[src/rtl/eth_tx_pkg.sv]
// Shared constants, state encoding and frame-length helper for the Ethernet reply transmitter.
// ETH_TX_PAD_EN: when defined, short frames are zero-padded to the 60-byte Ethernet minimum.
package eth_tx_pkg;

    localparam logic [15:0] ETYPE_ARP       = 16'h0806;
    localparam logic [15:0] ETYPE_IP        = 16'h0800;
    localparam logic [15:0] ARP_OP_REPLY    = 16'h0002;
    localparam logic [15:0] ARP_HTYPE_ETH   = 16'h0001;
    localparam logic [15:0] ARP_HLEN_PLEN   = 16'h0604;
    localparam logic [15:0] IP_VER_IHL_TOS  = 16'h4500;
    localparam logic [7:0]  IP_PROTO_ICMP   = 8'h01;
    localparam logic [15:0] ICMP_TYPE_DELTA = 16'h0800;

    localparam int HDR_BYTES         = 42;
    localparam int MIN_FRAME_BYTES   = 60;
    localparam int IP_ICMP_HDR_BYTES = 28;
    localparam int LAST_HDR_WORD     = 9;

    typedef enum logic [2:0] {
        ST_IDLE,
        ST_CSUM,
        ST_ARP,
        ST_HDR,
        ST_PAY,
        ST_DONE
    } tx_state_e;

    typedef struct packed {
        logic [10:0] last;       // index of the eop word
        logic [10:0] real_last;  // last word carrying frame bytes; beyond it only padding
        logic [1:0]  mod;
    } frame_len_t;

    function automatic frame_len_t frame_len(input logic [16:0] bytes);
        frame_len_t  f;
        logic [16:0] words;
        words       = (bytes + 17'd3) >> 2;
        f.real_last = 11'(words - 17'd1);
        f.last      = f.real_last;
        f.mod       = 2'(~bytes[1:0] + 2'd1);
`ifdef ETH_TX_PAD_EN
        if (bytes < 17'(MIN_FRAME_BYTES)) begin
            f.last = 11'(MIN_FRAME_BYTES / 4 - 1);
            f.mod  = 2'd0;
        end
`endif
        return f;
    endfunction

endpackage

[src/rtl/ip_csum16.sv]
// Multi-operand 16-bit one's-complement adder: folds the carries back twice and also
// offers the inverted result for use as an IP/ICMP checksum field.
module ip_csum16 #(
    parameter int N = 2
) (
    input  logic [N-1:0][15:0] ops,
    output logic [15:0]        sum,
    output logic [15:0]        csum
);

    logic [31:0] acc;
    logic [16:0] fold1;
    logic [15:0] fold2;

    always_comb begin
        acc = '0;
        for (int i = 0; i < N; i++) acc = acc + 32'(ops[i]);
        fold1 = 17'(acc[15:0]) + 17'(acc[31:16]);
        // after the first fold a carry leaves the low half small, so one more add settles it
        fold2 = fold1[15:0] + 16'(fold1[16]);
        sum   = fold2;
        csum  = ~fold2;
    end

endmodule

[src/rtl/eth_reply_tx.sv]
// ARP / ICMP echo reply frame builder streaming 32-bit words to the MAC TX FIFO.
// ETH_TX_PAD_EN (see eth_tx_pkg::frame_len) selects zero padding of short frames to 60 bytes.
module eth_reply_tx
    import eth_tx_pkg::*;
#(
    parameter int         MAX_ICMP_LEN = 1472,
    parameter logic [7:0] IP_TTL       = 8'h40
) (
    input  logic        clk,
    input  logic        rst,
    input  logic        send,
    input  logic [7:0]  reply,
    input  logic [47:0] mac_my,
    input  logic [31:0] ip_my,
    input  logic [47:0] source_mac_ARP,
    input  logic [31:0] arp_peer_ip,
    input  logic [47:0] source_mac,
    input  logic [31:0] ICMP_IP_DEST,
    input  logic [15:0] identification,
    input  logic [15:0] identifier,
    input  logic [15:0] icmp_csum_rx,
    input  logic [15:0] icmp_length,
    output logic [10:0] mem_adr,
    input  logic [31:0] mem_data,
    output logic [31:0] tx_data,
    output logic        tx_wren,
    output logic        tx_sop,
    output logic        tx_eop,
    output logic [1:0]  tx_mod,
    input  logic        tx_rdy,
    output logic        busy,
    output logic        done,
    output logic        drop
);

    tx_state_e   state, state_nx;
    logic [10:0] idx, idx_nx;
    logic        csum_ph;
    logic [47:0] dmac_q, mac_q;
    logic [31:0] ip_q, peer_q;
    logic [15:0] ident_q, icmp_id_q, len_q, icsum_q, hcsum_q;
    frame_len_t  flen_q;
    logic [31:0] cur_q;
    logic        adv_q;
    logic        drop_q;

    logic        req_icmp, len_ok, start_arp, start_icmp, start_drop, xfer;
    logic [15:0] ip_len, icsum_nx, icsum_inv, hcsum_nx, hsum_raw;
    frame_len_t  fl_arp, fl_icmp;
    logic [31:0] hdr_word, pay_word;
    logic        unused_bits;

    assign start_arp  = (state == ST_IDLE) && send && reply[0];
    assign req_icmp   = (state == ST_IDLE) && send && !reply[0] && reply[1];
    assign len_ok     = icmp_length <= 16'(MAX_ICMP_LEN);
    assign start_icmp = req_icmp && len_ok;
    assign start_drop = req_icmp && !len_ok;

    assign fl_arp  = frame_len(17'(HDR_BYTES));
    assign fl_icmp = frame_len(17'(HDR_BYTES) + {1'b0, icmp_length});
    assign ip_len  = len_q + 16'(IP_ICMP_HDR_BYTES);

    // Echo reply only changes the type byte 8 -> 0, so the checksum is patched, not recomputed.
    ip_csum16 #(.N(2)) u_icsum (
        .ops  ({icmp_csum_rx, ICMP_TYPE_DELTA}),
        .sum  (icsum_nx),
        .csum (icsum_inv)
    );

    // Zero-valued header fields (flags/fragment, checksum slot) are left out of the sum.
    ip_csum16 #(.N(8)) u_hcsum (
        .ops  ({IP_VER_IHL_TOS, ip_len, ident_q, {IP_TTL, IP_PROTO_ICMP},
                ip_q[31:16], ip_q[15:0], peer_q[31:16], peer_q[15:0]}),
        .sum  (hsum_raw),
        .csum (hcsum_nx)
    );

    assign unused_bits = &{1'b0, reply[7:2], icsum_inv, hsum_raw};

    always_ff @(posedge clk or negedge rst) begin
        if (!rst) begin
            state     <= ST_IDLE;
            idx       <= '0;
            csum_ph   <= 1'b0;
            dmac_q    <= '0;
            mac_q     <= '0;
            ip_q      <= '0;
            peer_q    <= '0;
            ident_q   <= '0;
            icmp_id_q <= '0;
            len_q     <= '0;
            icsum_q   <= '0;
            hcsum_q   <= '0;
            flen_q    <= '0;
            cur_q     <= '0;
            adv_q     <= 1'b0;
            drop_q    <= 1'b0;
            mem_adr   <= '0;
        end else begin
            state  <= state_nx;
            idx    <= idx_nx;
            drop_q <= start_drop;
            adv_q  <= xfer;
            if (state == ST_PAY) cur_q <= pay_word;
            if (state == ST_CSUM) begin
                csum_ph <= ~csum_ph;
                if (!csum_ph) hcsum_q <= hcsum_nx;
            end
            if (start_arp || start_icmp) begin
                dmac_q    <= reply[0] ? source_mac_ARP : source_mac;
                peer_q    <= reply[0] ? arp_peer_ip : ICMP_IP_DEST;
                mac_q     <= mac_my;
                ip_q      <= ip_my;
                ident_q   <= identification;
                icmp_id_q <= identifier;
                len_q     <= icmp_length;
                icsum_q   <= icsum_nx;
                flen_q    <= reply[0] ? fl_arp : fl_icmp;
                mem_adr   <= 11'd1;
            end else if (xfer) begin
                mem_adr <= mem_adr + 11'd1;
            end else if (state == ST_DONE) begin
                mem_adr <= '0;
            end
        end
    end

    assign tx_wren = (state == ST_ARP) || (state == ST_HDR) || (state == ST_PAY);
    assign xfer    = tx_wren && tx_rdy;

    always_comb begin
        state_nx = state;
        idx_nx   = idx;
        case (state)
            ST_IDLE: begin
                idx_nx = '0;
                if (start_arp)       state_nx = ST_ARP;
                else if (start_icmp) state_nx = ST_CSUM;
            end
            ST_CSUM: if (csum_ph) state_nx = ST_HDR;
            ST_ARP, ST_PAY: begin
                if (xfer) begin
                    if (idx == flen_q.last) state_nx = ST_DONE;
                    else                    idx_nx   = idx + 11'd1;
                end
            end
            ST_HDR: begin
                if (xfer) begin
                    idx_nx = idx + 11'd1;
                    if (idx == 11'(LAST_HDR_WORD)) state_nx = ST_PAY;
                end
            end
            ST_DONE: state_nx = ST_IDLE;
            default: state_nx = ST_IDLE;
        endcase
    end

    always_comb begin
        hdr_word = '0;
        case (idx)
            11'd0:  hdr_word = dmac_q[47:16];
            11'd1:  hdr_word = {dmac_q[15:0], mac_q[47:32]};
            11'd2:  hdr_word = mac_q[31:0];
            11'd3:  hdr_word = (state == ST_ARP) ? {ETYPE_ARP, ARP_HTYPE_ETH} : {ETYPE_IP, IP_VER_IHL_TOS};
            11'd4:  hdr_word = (state == ST_ARP) ? {ETYPE_IP, ARP_HLEN_PLEN} : {ip_len, ident_q};
            11'd5:  hdr_word = (state == ST_ARP) ? {ARP_OP_REPLY, mac_q[47:32]} : {16'h0000, IP_TTL, IP_PROTO_ICMP};
            11'd6:  hdr_word = (state == ST_ARP) ? mac_q[31:0] : {hcsum_q, ip_q[31:16]};
            11'd7:  hdr_word = (state == ST_ARP) ? ip_q : {ip_q[15:0], peer_q[31:16]};
            11'd8:  hdr_word = (state == ST_ARP) ? dmac_q[47:16] : {peer_q[15:0], 16'h0000};
            11'd9:  hdr_word = (state == ST_ARP) ? {dmac_q[15:0], peer_q[31:16]} : {icsum_q, icmp_id_q};
            11'd10: hdr_word = {peer_q[15:0], 16'h0000};
            default: hdr_word = '0;
        endcase
    end

    // mem_adr sits one word ahead; after a stall the read data has moved on, so the held copy is used.
    assign pay_word = (idx > flen_q.real_last) ? '0 : (adv_q ? mem_data : cur_q);

    assign tx_data = !tx_wren ? '0 : (state == ST_PAY) ? pay_word : hdr_word;
    assign tx_sop  = tx_wren && (idx == '0);
    assign tx_eop  = tx_wren && (idx == flen_q.last);
    assign tx_mod  = tx_eop ? flen_q.mod : 2'd0;
    assign busy    = state != ST_IDLE;
    assign done    = state == ST_DONE;
    assign drop    = drop_q;

endmodule

[config.mk]
export PLATFORM = ihp-sg13g2
export DESIGN_NAME = eth_reply_tx
export DESIGN_NICKNAME = d
export VERILOG_FILES = /design/src/rtl/eth_tx_pkg.sv /design/src/rtl/ip_csum16.sv /design/src/rtl/eth_reply_tx.sv
export SDC_FILE = /design/constraint.sdc
export NUM_CORES = 1
export LEC_CHECK = 0
export BUFFER_PORTS_ARGS = -buffer_cell sg13g2_buf_4
export CAP_MARGIN = 20
export CORE_MARGIN = 20
export CORE_UTILIZATION = 45
export CTS_CLUSTER_SIZE = 7
export DETAILED_ROUTE_END_ITERATION = 10
export PLACE_DENSITY_LB_ADDON = 0.15
export SLEW_MARGIN = 20
export SYNTH_ARGS = -nofsm -noshare
export SYNTH_HDL_FRONTEND = slang
export SYNTH_SLANG_ARGS = --single-unit
[constraint.sdc]
create_clock -name clk -period 4.8 [get_ports clk]
set_input_delay 0.72 -clock clk [delete_from_list [all_inputs] [get_ports clk]]
set_output_delay 0.72 -clock clk [all_outputs]
set_load 0.02 [all_outputs]
==> metrics.txt, run 1 <==
# TYPE chip_impl_metric gauge
chip_impl_info{name="status",value="complete, no violations"} 1
chip_impl_metric{name="worst-path-max-fanout",unit=""} 8
chip_impl_metric{name="numCtsBuffers",unit=""} 54
chip_impl_metric{name="wl_per_cell",unit="um"} 36.4
chip_impl_metric{name="hold_buffers",unit=""} 0
chip_impl_metric{name="drcViolationCount",unit=""} 0
chip_impl_metric{name="gr-total-overflow",unit=""} 0
chip_impl_metric{name="avg_synthesized_cell_area",unit="sq um"} 14.0
chip_impl_metric{name="synthesis.nets",unit=""} 3292
chip_impl_metric{name="detailedPlacementHpwl",unit="um"} 104000
chip_impl_metric{name="post_synth_num_cell_types",unit=""} 37
chip_impl_metric{name="antenna_found_initial",unit=""} 0
chip_impl_info{name="critPathLaunchType",value="flip-flop"} 1
chip_impl_metric{name="die_width",unit="um"} 343
chip_impl_metric{name="clock_pin_slew_on_the_worst_setup_and_hold_paths",unit="ns"} 0.03
chip_impl_metric{name="final_setup_violating_endpoints",unit=""} 0
chip_impl_metric{name="max_freq",unit="GHz"} 0.225
chip_impl_metric{name="multi_input_area",unit="sq um"} 22600
chip_impl_metric{name="first_pass_iters",unit=""} 5
chip_impl_metric{name="yosysSeqAreaShare",unit=""} 0.371
chip_impl_metric{name="grt_usage",unit=""} 0.133
chip_impl_info{name="commonest_cells_after_routing_fill_and_taps_aside",value="buf_4, nand2_1, o21ai_1, buf_1, dfrbpq_1"} 1
chip_impl_metric{name="worst_clock_skew",unit="ns"} 0.00822
chip_impl_metric{name="finalMaxSlewViolations",unit=""} 0
chip_impl_metric{name="n_antenna_cell",unit=""} 0
chip_impl_metric{name="seqCellArea",unit="sq um"} 15300
chip_impl_metric{name="share_of_the_synthesized_area_in_the_top_cell_type",unit=""} 0.371
chip_impl_metric{name="die_y",unit="um"} 343
chip_impl_metric{name="max_fanout_violation_count",unit=""} 0
chip_impl_metric{name="layout-drive-gt1-share",unit=""} 0.149
chip_impl_metric{name="drt-initial-drc-count",unit=""} 1925
chip_impl_metric{name="nFillCells",unit=""} 5089
chip_impl_info{name="cp-end-kind",value="flip-flop"} 1
chip_impl_info{name="timing.setup.critical_path_class",value="reg -> reg"} 1
chip_impl_metric{name="clock_sink_count",unit=""} 313
chip_impl_metric{name="die_area",unit="sq um"} 118000
chip_impl_info{name="clk_root_buffer_cell",value="buf_16"} 1
chip_impl_metric{name="core-area",unit="sq um"} 90400
chip_impl_metric{name="fin_crit_sh",unit=""} 0.924
chip_impl_metric{name="max_slew_margin",unit=""} 0.701
chip_impl_info{name="cts_tree",value="done"} 1
chip_impl_metric{name="grt_first_pass_wirelength",unit="um"} 177000
chip_impl_metric{name="clk_path_buf_depth",unit=""} 3
chip_impl_metric{name="synthesis.yosys.warnings",unit=""} 1
chip_impl_metric{name="pin_count",unit=""} 399
chip_impl_info{name="synth-main-ff-cell",value="dfrbpq_1"} 1
chip_impl_metric{name="largest_net_degree_at_the_start_of_global_routing",unit=""} 9
chip_impl_metric{name="final_nets",unit=""} 3724
chip_impl_metric{name="final_core_util",unit=""} 0.544
chip_impl_info{name="synth.top_cells.by_area",value="dfrbpq_1, o21ai_1, nand2_1"} 1
chip_impl_metric{name="nWellTaps",unit=""} 0
chip_impl_metric{name="post_synth_inst_count",unit=""} 2944
chip_impl_metric{name="area_growth",unit="%"} 19.1
chip_impl_metric{name="route.detailed.vias_per_inst",unit=""} 6.86
chip_impl_metric{name="timing.final.crit_period",unit="ns"} 4.44
chip_impl_metric{name="postPlaceCellArea",unit="sq um"} 46400
chip_impl_info{name="final_common_cell",value="buf_4"} 1
chip_impl_metric{name="numPortBuffers",unit=""} 392
chip_impl_metric{name="finish.instance_area",unit="sq um"} 49200
chip_impl_info{name="library_cell_occupying_the_most_area_in_the_post_synthesis_netlist",value="dfrbpq_1"} 1
chip_impl_metric{name="routed_wl",unit="um"} 123000
chip_impl_metric{name="clock_latency",unit="ns"} 0.29
chip_impl_info{name="holdCritPathClass",value="reg -> reg"} 1
chip_impl_metric{name="yosys_register_bits",unit=""} 313
chip_impl_metric{name="gp_congestion",unit=""} 0.581
chip_impl_metric{name="syn_area",unit="sq um"} 41300
chip_impl_metric{name="cp_slowest_stage_delay",unit="ns"} 0.24
chip_impl_metric{name="max_slew.worst_pin.slew",unit="ns"} 0.750
chip_impl_metric{name="h-tree-depth",unit=""} 3
chip_impl_metric{name="critical_path_required",unit="ns"} 4.97
chip_impl_metric{name="first_global_vias",unit=""} 22600
chip_impl_metric{name="std_cell_rows",unit=""} 79
chip_impl_metric{name="final-hold-violation-count",unit=""} 0
chip_impl_metric{name="detailroute.via_count",unit=""} 23200
chip_impl_metric{name="ant_nets",unit=""} 0
chip_impl_metric{name="start_util",unit=""} 0.457
chip_impl_metric{name="cp.arrival",unit="ns"} 4.61
chip_impl_info{name="cp_slowest_cell",value="dfrbpq_2"} 1
chip_impl_metric{name="max_cap_viol_count",unit=""} 0
==> state kept, by name, summed over array words and instances, names as in the netlist, 32 cells and up <==
signal,flops
ip_q,32
peer_q,32
cur_q,32
mac_q,48
dmac_q,48
==> cell usage after synthesis, drive strengths merged (35+ instances only) <==
| library cell | instances |
|---|---|
| nand2 | 369 |
| buf | 360 |
| o21ai | 328 |
| dfrbpq | 313 |
| a21oi | 226 |
| xnor2 | 157 |
| nor2 | 145 |
| mux2 | 135 |
| and2 | 119 |
| a22oi | 98 |
| inv | 88 |
| nand3 | 86 |
| nor3 | 77 |
| nand4 | 64 |
| a221oi | 63 |
| nand2b | 51 |
| xor2 | 49 |
| a21o | 47 |
| nor2b | 35 |
==> per-layer routing <==
layer,routed length [um],global-route usage,vias up
Metal5,553,0.000668,-
Metal4,8330,0.0133,36
Metal2,59400,0.315,10900
Metal3,54700,0.214,951
Metal1,-,-,11200
==> stage by stage <==
stage / hold slack (ns) / TNS, ns / setup WS, ns / instances
2_1_floorplan: 0.261 / 0 / 0.874 / 2944
3_3_place_gp: 0.272 / 0 / 0.399 / 3304
3_5_place_dp: 0.276 / 0 / 0.301 / 3304
4_1_cts: 0.283 / 0 / 0.269 / 3362
5_1_grt: 0.293 / -0.0150 / -0.0150 / 3378
6_report: 0.281 / 0 / 0.363 / 3378
==> timing repair <==
action,4_1_cts,5_1_grt
setup buffers,0,16
setup endpoints to repair,0,14
resized for setup,0,13
==> cell type report <==
class                           instances  share of cell area
Clock buffer                           57              0.0525
Clock inverter                          1            0.000147
Inverter                               88             0.00973
Multi-Input combinational cell       2183               0.458
Sequential cell                       313               0.312
Timing Repair Buffer                  736               0.168
==> cell families (layout without fill, tap and decap cells) <==
| group | Yosys count | after routing | synth area share |
|---|---|---|---|
| XOR/XNOR | 206 | 206 | 0.0724 |
| buffers and inverters | 448 | 882 | 0.0842 |
| AND/OR/NAND/NOR | 1080 | 1080 | 0.229 |
| multiplexers | 135 | 135 | 0.0594 |
| flip-flops | 313 | 313 | 0.371 |
| AO/OA/AOI/OAI | 762 | 762 | 0.184 |
==> path summary, 6_finish.rpt <==
| check | startpoint | end | slack (ns) | cells after the start |
|---|---|---|---|---|
| max | peer_q[16] | hcsum_q[4] | 0.36 | 29 |
| min | cur_q[25] | cur_q[25] | 0.28 | 2 |
| max reg2reg | peer_q[16] | hcsum_q[4] | 0.36 | 29 |
| min reg2reg | cur_q[25] | cur_q[25] | 0.28 | 2 |
| max in group asynchronous | rst | peer_q[24] | 2.88 | 6 |
| min in group asynchronous | rst | ip_q[1] | 0.84 | 2 |
==> worst max-delay path, delay by kind of cell, from the launching register on <==
family,cells,cell delay (ns)
buf+inv,6,0.77
compound gates,13,1.83
simple gates,9,1.25
mux,1,0.21
flops,1,0.24
Power of run 1 is left out: the tool's default activity adds up to more than one toggle a clock period on the data nets, which glitch-free logic cannot reach.
==> run 2: changes to the inputs <==
--- a/config.mk
+++ b/config.mk
@@ -11,7 +11,7 @@
 export CORE_UTILIZATION = 45
 export CTS_CLUSTER_SIZE = 7
 export DETAILED_ROUTE_END_ITERATION = 10
-export PLACE_DENSITY_LB_ADDON = 0.15
+export PLACE_DENSITY = 0.75
 export SLEW_MARGIN = 20
 export SYNTH_ARGS = -nofsm -noshare
 export SYNTH_HDL_FRONTEND = slang
==> run 2 against run 1 <==
  * Critical path depth increased by 3
  * Cell area increased by 0.28%
  * Flip-flop and latch count unchanged
  * Die area did not move
  * Hold slack gained 0.0033 ns
  * Sequential share of layout area fell by 0.086 points
  * Final cell count increased by 0.62%
  * Critical path type unchanged
==> metrics.txt, run 2 (synthesized netlist as in run 1, its figures left out) <==
# TYPE chip_impl_metric gauge
chip_impl_metric{name="multi_input_area",unit="sq um"} 22500
chip_impl_metric{name="area_growth",unit="%"} 19.4
chip_impl_info{name="r2r_end",value="hcsum_q[4]"} 1
chip_impl_metric{name="detailedPlacementHpwl",unit="um"} 104000
chip_impl_metric{name="h-tree-depth",unit=""} 3
chip_impl_metric{name="std_cell_rows",unit=""} 79
chip_impl_metric{name="postPlaceCellArea",unit="sq um"} 46500
chip_impl_metric{name="wl_per_cell",unit="um"} 36.4
chip_impl_metric{name="seqCellArea",unit="sq um"} 15300
chip_impl_metric{name="ant_nets",unit=""} 0
chip_impl_metric{name="clock_latency",unit="ns"} 0.29
chip_impl_metric{name="worst_clock_skew",unit="ns"} 0.0157
chip_impl_metric{name="route.detailed.vias_per_inst",unit=""} 6.98
chip_impl_metric{name="final-hold-violation-count",unit=""} 0
chip_impl_info{name="final_common_cell",value="buf_4"} 1
chip_impl_info{name="reg_top3",value="dmac_q x48, mac_q x48"} 1
chip_impl_metric{name="routed_wl",unit="um"} 124000
chip_impl_metric{name="detailroute.via_count",unit=""} 23700
chip_impl_info{name="clk_root_buffer_cell",value="buf_16"} 1
chip_impl_metric{name="final_nets",unit=""} 3745
chip_impl_info{name="commonest_cells_after_routing_fill_and_taps_aside",value="buf_4, nand2_1, buf_1, o21ai_1, dfrbpq_1"} 1
chip_impl_metric{name="die_area",unit="sq um"} 118000
chip_impl_metric{name="drcViolationCount",unit=""} 0
chip_impl_metric{name="start_util",unit=""} 0.457
chip_impl_metric{name="die_y",unit="um"} 343
chip_impl_metric{name="finish.instance_area",unit="sq um"} 49300
chip_impl_metric{name="cp.arrival",unit="ns"} 4.76
chip_impl_metric{name="numCtsBuffers",unit=""} 54
chip_impl_metric{name="nWellTaps",unit=""} 0
chip_impl_metric{name="grt_first_pass_wirelength",unit="um"} 177000
chip_impl_metric{name="cp_slowest_stage_delay",unit="ns"} 0.35
chip_impl_metric{name="first_global_vias",unit=""} 22800
chip_impl_metric{name="first_pass_iters",unit=""} 5
chip_impl_metric{name="clock_pin_slew_on_the_worst_setup_and_hold_paths",unit="ns"} 0.02
chip_impl_metric{name="max_slew_margin",unit=""} 0.702
chip_impl_metric{name="max_slew.worst_pin.slew",unit="ns"} 0.748
chip_impl_metric{name="numPortBuffers",unit=""} 392
chip_impl_metric{name="grt_usage",unit=""} 0.133
chip_impl_info{name="critPathLaunch",value="peer_q[1]"} 1
chip_impl_metric{name="ff2ff_path_depth",unit=""} 32
chip_impl_metric{name="hold_buffers",unit=""} 0
chip_impl_metric{name="timing.final.crit_period",unit="ns"} 4.58
chip_impl_metric{name="gr-total-overflow",unit=""} 0
chip_impl_metric{name="n_antenna_cell",unit=""} 0
chip_impl_metric{name="post_layout_nonfiller_instances",unit=""} 3399
chip_impl_metric{name="clk_path_buf_depth",unit=""} 3
chip_impl_metric{name="clock_sink_count",unit=""} 313
chip_impl_metric{name="place.detailed.instances",unit=""} 3316
chip_impl_info{name="cp_slowest_cell",value="a221oi_1"} 1
chip_impl_info{name="cts_tree",value="done"} 1
chip_impl_metric{name="final_setup_violating_endpoints",unit=""} 0
chip_impl_info{name="cp_common_cell",value="a221oi_1"} 1
chip_impl_metric{name="reg2reg_slack",unit="ns"} 0.22
chip_impl_metric{name="drt-initial-drc-count",unit=""} 2163
chip_impl_info{name="status",value="complete, no violations"} 1
chip_impl_metric{name="metal4WireLength",unit="um"} 12800
chip_impl_metric{name="antenna_found_initial",unit=""} 0
chip_impl_metric{name="max_freq",unit="GHz"} 0.218
chip_impl_metric{name="layout-drive-gt1-share",unit=""} 0.149
chip_impl_metric{name="final_core_util",unit=""} 0.546
chip_impl_metric{name="nFillCells",unit=""} 4963
chip_impl_info{name="holdCritPathClass",value="reg -> reg"} 1
chip_impl_metric{name="pin_count",unit=""} 399
chip_impl_metric{name="fin_crit_sh",unit=""} 0.955
chip_impl_metric{name="dr_wl_metal3",unit="um"} 53300
chip_impl_metric{name="max_fanout_violation_count",unit=""} 0
chip_impl_metric{name="die_width",unit="um"} 343
chip_impl_metric{name="core-area",unit="sq um"} 90400
chip_impl_metric{name="worst-path-max-fanout",unit=""} 6
chip_impl_info{name="critPathLaunchType",value="flip-flop"} 1
chip_impl_metric{name="max_cap_viol_count",unit=""} 0
chip_impl_metric{name="whs",unit="ns"} 0.285
chip_impl_metric{name="finalMaxSlewViolations",unit=""} 0
chip_impl_metric{name="gp_congestion",unit=""} 0.606
chip_impl_info{name="worst_r2r_startpoint",value="peer_q[1]"} 1
chip_impl_info{name="cp-end-kind",value="flip-flop"} 1
chip_impl_metric{name="drt-metal2-wl",unit="um"} 56600
chip_impl_info{name="crit_end",value="hcsum_q[4]"} 1
chip_impl_metric{name="largest_net_degree_at_the_start_of_global_routing",unit=""} 9
chip_impl_info{name="timing.setup.critical_path_class",value="reg -> reg"} 1
chip_impl_metric{name="critical_path_required",unit="ns"} 4.98
==> run 2: cell count changes in the layout (fill, tap and decap cells not counted) <==
cell	delta
buf_2	+7
a21oi_2	-1
and4_2	-1
a21oi_1	+1
and4_1	+1
nor4_2	-2
buf_1	+14
nor4_1	+2
==> run 2: per-layer routing <==
metal,share of wire,GRT usage,vias to the layer above
Metal5,0.0084,0.00203,-
Metal4,0.10,0.0285,73
Metal3,0.43,0.207,1347
Metal2,0.46,0.306,11000
Metal1,-,-,11300
==> run 2: final cells by class <==
type / count / area share
clock inverters: 1 / 0.000147
repair buffers: 757 / 0.170
multi-input cells: 2183 / 0.456
inverters: 88 / 0.00971
flip-flops and latches: 313 / 0.311
clock buffers: 57 / 0.0524
==> run 2: what timing repair did <==
item,4_1_cts,5_1_grt
setup endpoints to repair,0,16
resized for setup,0,9
setup buffers,0,25
==> run 2: through the flow <==
stage / setup slack [ns] / TNS [ns]
after floorplan: 0.874 / 0
after global placement: 0.252 / 0
after detailed placement: 0.0565 / 0
after CTS: 0.0143 / 0
after global routing: -0.0489 / -0.0686
final: 0.217 / 0
==> run 2: worst min-delay path by stage <==
stage / slack [ns] / start / depth (start not counted) / to
detailed placement: 0.28 / dmac_q[6] / 2 / dmac_q[6]
global placement: 0.27 / cur_q[28] / 2 / cur_q[28]
finish: 0.28 / cur_q[20] / 2 / cur_q[20]
CTS: 0.28 / dmac_q[6] / 2 / dmac_q[6]
floorplan: 0.26 / hcsum_q[5] / 2 / hcsum_q[5]
global route: 0.30 / cur_q[13] / 2 / cur_q[13]
==> run 2: critical path: cells and delay by family (launching register included) <==
kind,cells,cell delay [ns]
AOI/OAI and AO/OA,12,1.64
xor gates and xnor gates,2,0.38
buffers and inverters,10,1.21
DFF,1,0.27
and+or+nand+nor,8,0.97
Power of run 2 is left out for the same reason.
==> run 3: changes to the inputs <==
==> constraint.sdc (replaced) <==
create_clock -name clk -period 4.8 [get_ports clk]
set_input_delay 0.48 -clock clk [delete_from_list [all_inputs] [get_ports clk]]
set_output_delay 0.48 -clock clk [all_outputs]
set_load 0.02 [all_outputs]
==> run 3 against run 2 <==
  * Sequential share of layout area increased by 0.079 points
  * Cell area shrank 0.25%
  * Clock skew fell by 0.0082 ns
  * Non-clock buffer count fell by 12
  * Flip-flop and latch count unchanged
  * First-iteration DRC count is 6.3% higher
  * Hold slack worse by 0.0059 ns
==> metrics.txt, run 3 (synthesized netlist as in run 1, its figures left out) <==
# TYPE chip_impl_metric gauge
chip_impl_metric{name="die_width",unit="um"} 343
chip_impl_metric{name="finish.instance_area",unit="sq um"} 49200
chip_impl_metric{name="critical_path_required",unit="ns"} 4.97
chip_impl_metric{name="post_layout_nonfiller_instances",unit=""} 3387
chip_impl_metric{name="clock_sink_count",unit=""} 313
chip_impl_metric{name="clock_latency",unit="ns"} 0.28
chip_impl_metric{name="final.setup.worst_slack",unit="ns"} 0.235
chip_impl_metric{name="max_cap_viol_count",unit=""} 0
chip_impl_info{name="reg_top3",value="dmac_q x48, mac_q x48"} 1
chip_impl_metric{name="h-tree-depth",unit=""} 3
chip_impl_metric{name="final_nets",unit=""} 3733
chip_impl_metric{name="wl_per_cell",unit="um"} 36.5
chip_impl_metric{name="die_y",unit="um"} 343
chip_impl_metric{name="numPortBuffers",unit=""} 392
chip_impl_metric{name="routed_wl",unit="um"} 124000
chip_impl_metric{name="timing.final.crit_period",unit="ns"} 4.56
chip_impl_metric{name="max_slew.worst_pin.slew",unit="ns"} 0.810
chip_impl_info{name="cp_common_cell",value="buf_1"} 1
chip_impl_metric{name="start_util",unit=""} 0.457
chip_impl_info{name="holdCritPathClass",value="reg -> reg"} 1
chip_impl_info{name="cp_slowest_cell",value="dfrbpq_1"} 1
chip_impl_metric{name="finalMaxSlewViolations",unit=""} 0
chip_impl_metric{name="numCtsBuffers",unit=""} 54
chip_impl_metric{name="worst_clock_skew",unit="ns"} 0.00749
chip_impl_metric{name="max_freq",unit="GHz"} 0.219
chip_impl_metric{name="gp_congestion",unit=""} 0.610
chip_impl_metric{name="clock_pin_slew_on_the_worst_setup_and_hold_paths",unit="ns"} 0.03
chip_impl_metric{name="antenna_found_initial",unit=""} 0
chip_impl_metric{name="cp_slowest_stage_delay",unit="ns"} 0.32
chip_impl_info{name="final_common_cell",value="buf_4"} 1
chip_impl_metric{name="max_fanout_violation_count",unit=""} 0
chip_impl_metric{name="worst-path-buf-inv",unit=""} 7
chip_impl_metric{name="drt-initial-drc-count",unit=""} 2299
chip_impl_metric{name="worst_slack_at_placement",unit="ns"} 0.261
chip_impl_info{name="status",value="complete, no violations"} 1
chip_impl_metric{name="grt_usage",unit=""} 0.133
chip_impl_metric{name="max_slew_margin",unit=""} 0.677
chip_impl_metric{name="detailedPlacementHpwl",unit="um"} 104000
chip_impl_metric{name="pin_count",unit=""} 399
chip_impl_metric{name="detailroute.via_count",unit=""} 23900
chip_impl_metric{name="n_antenna_cell",unit=""} 0
chip_impl_info{name="cp_top_family",value="simple AND/OR/NAND/NOR gates"} 1
chip_impl_info{name="cp-end-kind",value="flip-flop"} 1
chip_impl_metric{name="area_growth",unit="%"} 19.1
chip_impl_metric{name="drcViolationCount",unit=""} 0
chip_impl_metric{name="first_pass_iters",unit=""} 5
chip_impl_info{name="commonest_cells_after_routing_fill_and_taps_aside",value="buf_4, nand2_1, buf_1, o21ai_1, dfrbpq_1"} 1
chip_impl_info{name="timing.hold.worst_endpoint",value="cur_q[13]"} 1
chip_impl_metric{name="final_core_util",unit=""} 0.544
chip_impl_info{name="r2r_end",value="hcsum_q[4]"} 1
chip_impl_metric{name="std_cell_rows",unit=""} 79
chip_impl_metric{name="postPlaceCellArea",unit="sq um"} 46500
chip_impl_metric{name="cp.arrival",unit="ns"} 4.73
chip_impl_metric{name="first_global_vias",unit=""} 22800
chip_impl_metric{name="largest_net_degree_at_the_start_of_global_routing",unit=""} 9
chip_impl_info{name="clk_root_buffer_cell",value="buf_16"} 1
chip_impl_metric{name="ff2ff_path_depth",unit=""} 30
chip_impl_info{name="timing.setup.critical_path_class",value="reg -> reg"} 1
chip_impl_metric{name="final_setup_violating_endpoints",unit=""} 0
chip_impl_metric{name="die_area",unit="sq um"} 118000
chip_impl_metric{name="clk_path_buf_depth",unit=""} 3
chip_impl_info{name="critPathLaunchType",value="flip-flop"} 1
chip_impl_metric{name="grt_first_pass_wirelength",unit="um"} 177000
chip_impl_metric{name="ant_nets",unit=""} 0
chip_impl_metric{name="gr-total-overflow",unit=""} 0
chip_impl_metric{name="core-area",unit="sq um"} 90400
chip_impl_metric{name="fin_crit_sh",unit=""} 0.951
chip_impl_metric{name="hold_buffers",unit=""} 0
chip_impl_metric{name="layout-drive-gt1-share",unit=""} 0.146
chip_impl_metric{name="reg2reg_slack",unit="ns"} 0.24
chip_impl_metric{name="min_path_cells",unit=""} 2
chip_impl_metric{name="worst-path-max-fanout",unit=""} 6
chip_impl_info{name="cts_tree",value="done"} 1
chip_impl_info{name="worst_r2r_startpoint",value="peer_q[2]"} 1
chip_impl_metric{name="final-hold-violation-count",unit=""} 0
chip_impl_metric{name="route.detailed.vias_per_inst",unit=""} 7.05
chip_impl_metric{name="nFillCells",unit=""} 4978
chip_impl_metric{name="place.detailed.instances",unit=""} 3314
chip_impl_info{name="worstHoldStart",value="cur_q[13]"} 1
chip_impl_metric{name="nWellTaps",unit=""} 0
run 3: changes by cell type in the layout (fill, tap and decap cells not counted), sizes merged:
cell,delta
buf,-12
run 3: timing repair:
action / 4_1_cts / 5_1_grt
setup buffers: 0 / 15
endpoints found under the setup margin: 0 / 16
hold endpoints to repair: 0 / 0
gates resized for setup: 0 / 5
run 3: tightest hold or removal path, cell delays in order, from the launching register on:
cell	delay, ns
dfrbpq_1	0.17
nand2_1	0.04
o21ai_1	0.04
run 3: layout make-up:
class                      count  area [sq um]  share of cell area
clock buffer                  57          2590              0.0525
clock inverter                 1          7.26            0.000147
inverter                      88           479             0.00973
multi-input combinational   2183         22500               0.458
sequential                   313         15300               0.312
timing repair buffer         745          8290               0.168
run 3: stage by stage:
step                hold slack [ns]  TNS (ns)
floorplan                     0.261         0
global placement              0.272         0
detailed placement            0.276         0
CTS                           0.282         0
global route                  0.296  -0.00831
finish                        0.279         0
run 3: worst max-delay path by stage:
stage	from	to	slack [ns]	depth (start not counted)
global placement	peer_q[1]	hcsum_q[4]	0.36	26
floorplan	peer_q[17]	hcsum_q[1]	0.87	32
CTS	peer_q[17]	hcsum_q[8]	0.18	25
detailed placement	peer_q[1]	hcsum_q[4]	0.26	26
finish	peer_q[2]	hcsum_q[4]	0.24	30
global route	peer_q[2]	hcsum_q[4]	-0.008	30
run 3: routing by layer:
layer	GRT usage	wire, um
Metal2	0.315	57000
Metal3	0.205	53000
Metal4	0.0220	12300
Metal5	0.00375	1310
Power of run 3 is left out for the same reason.
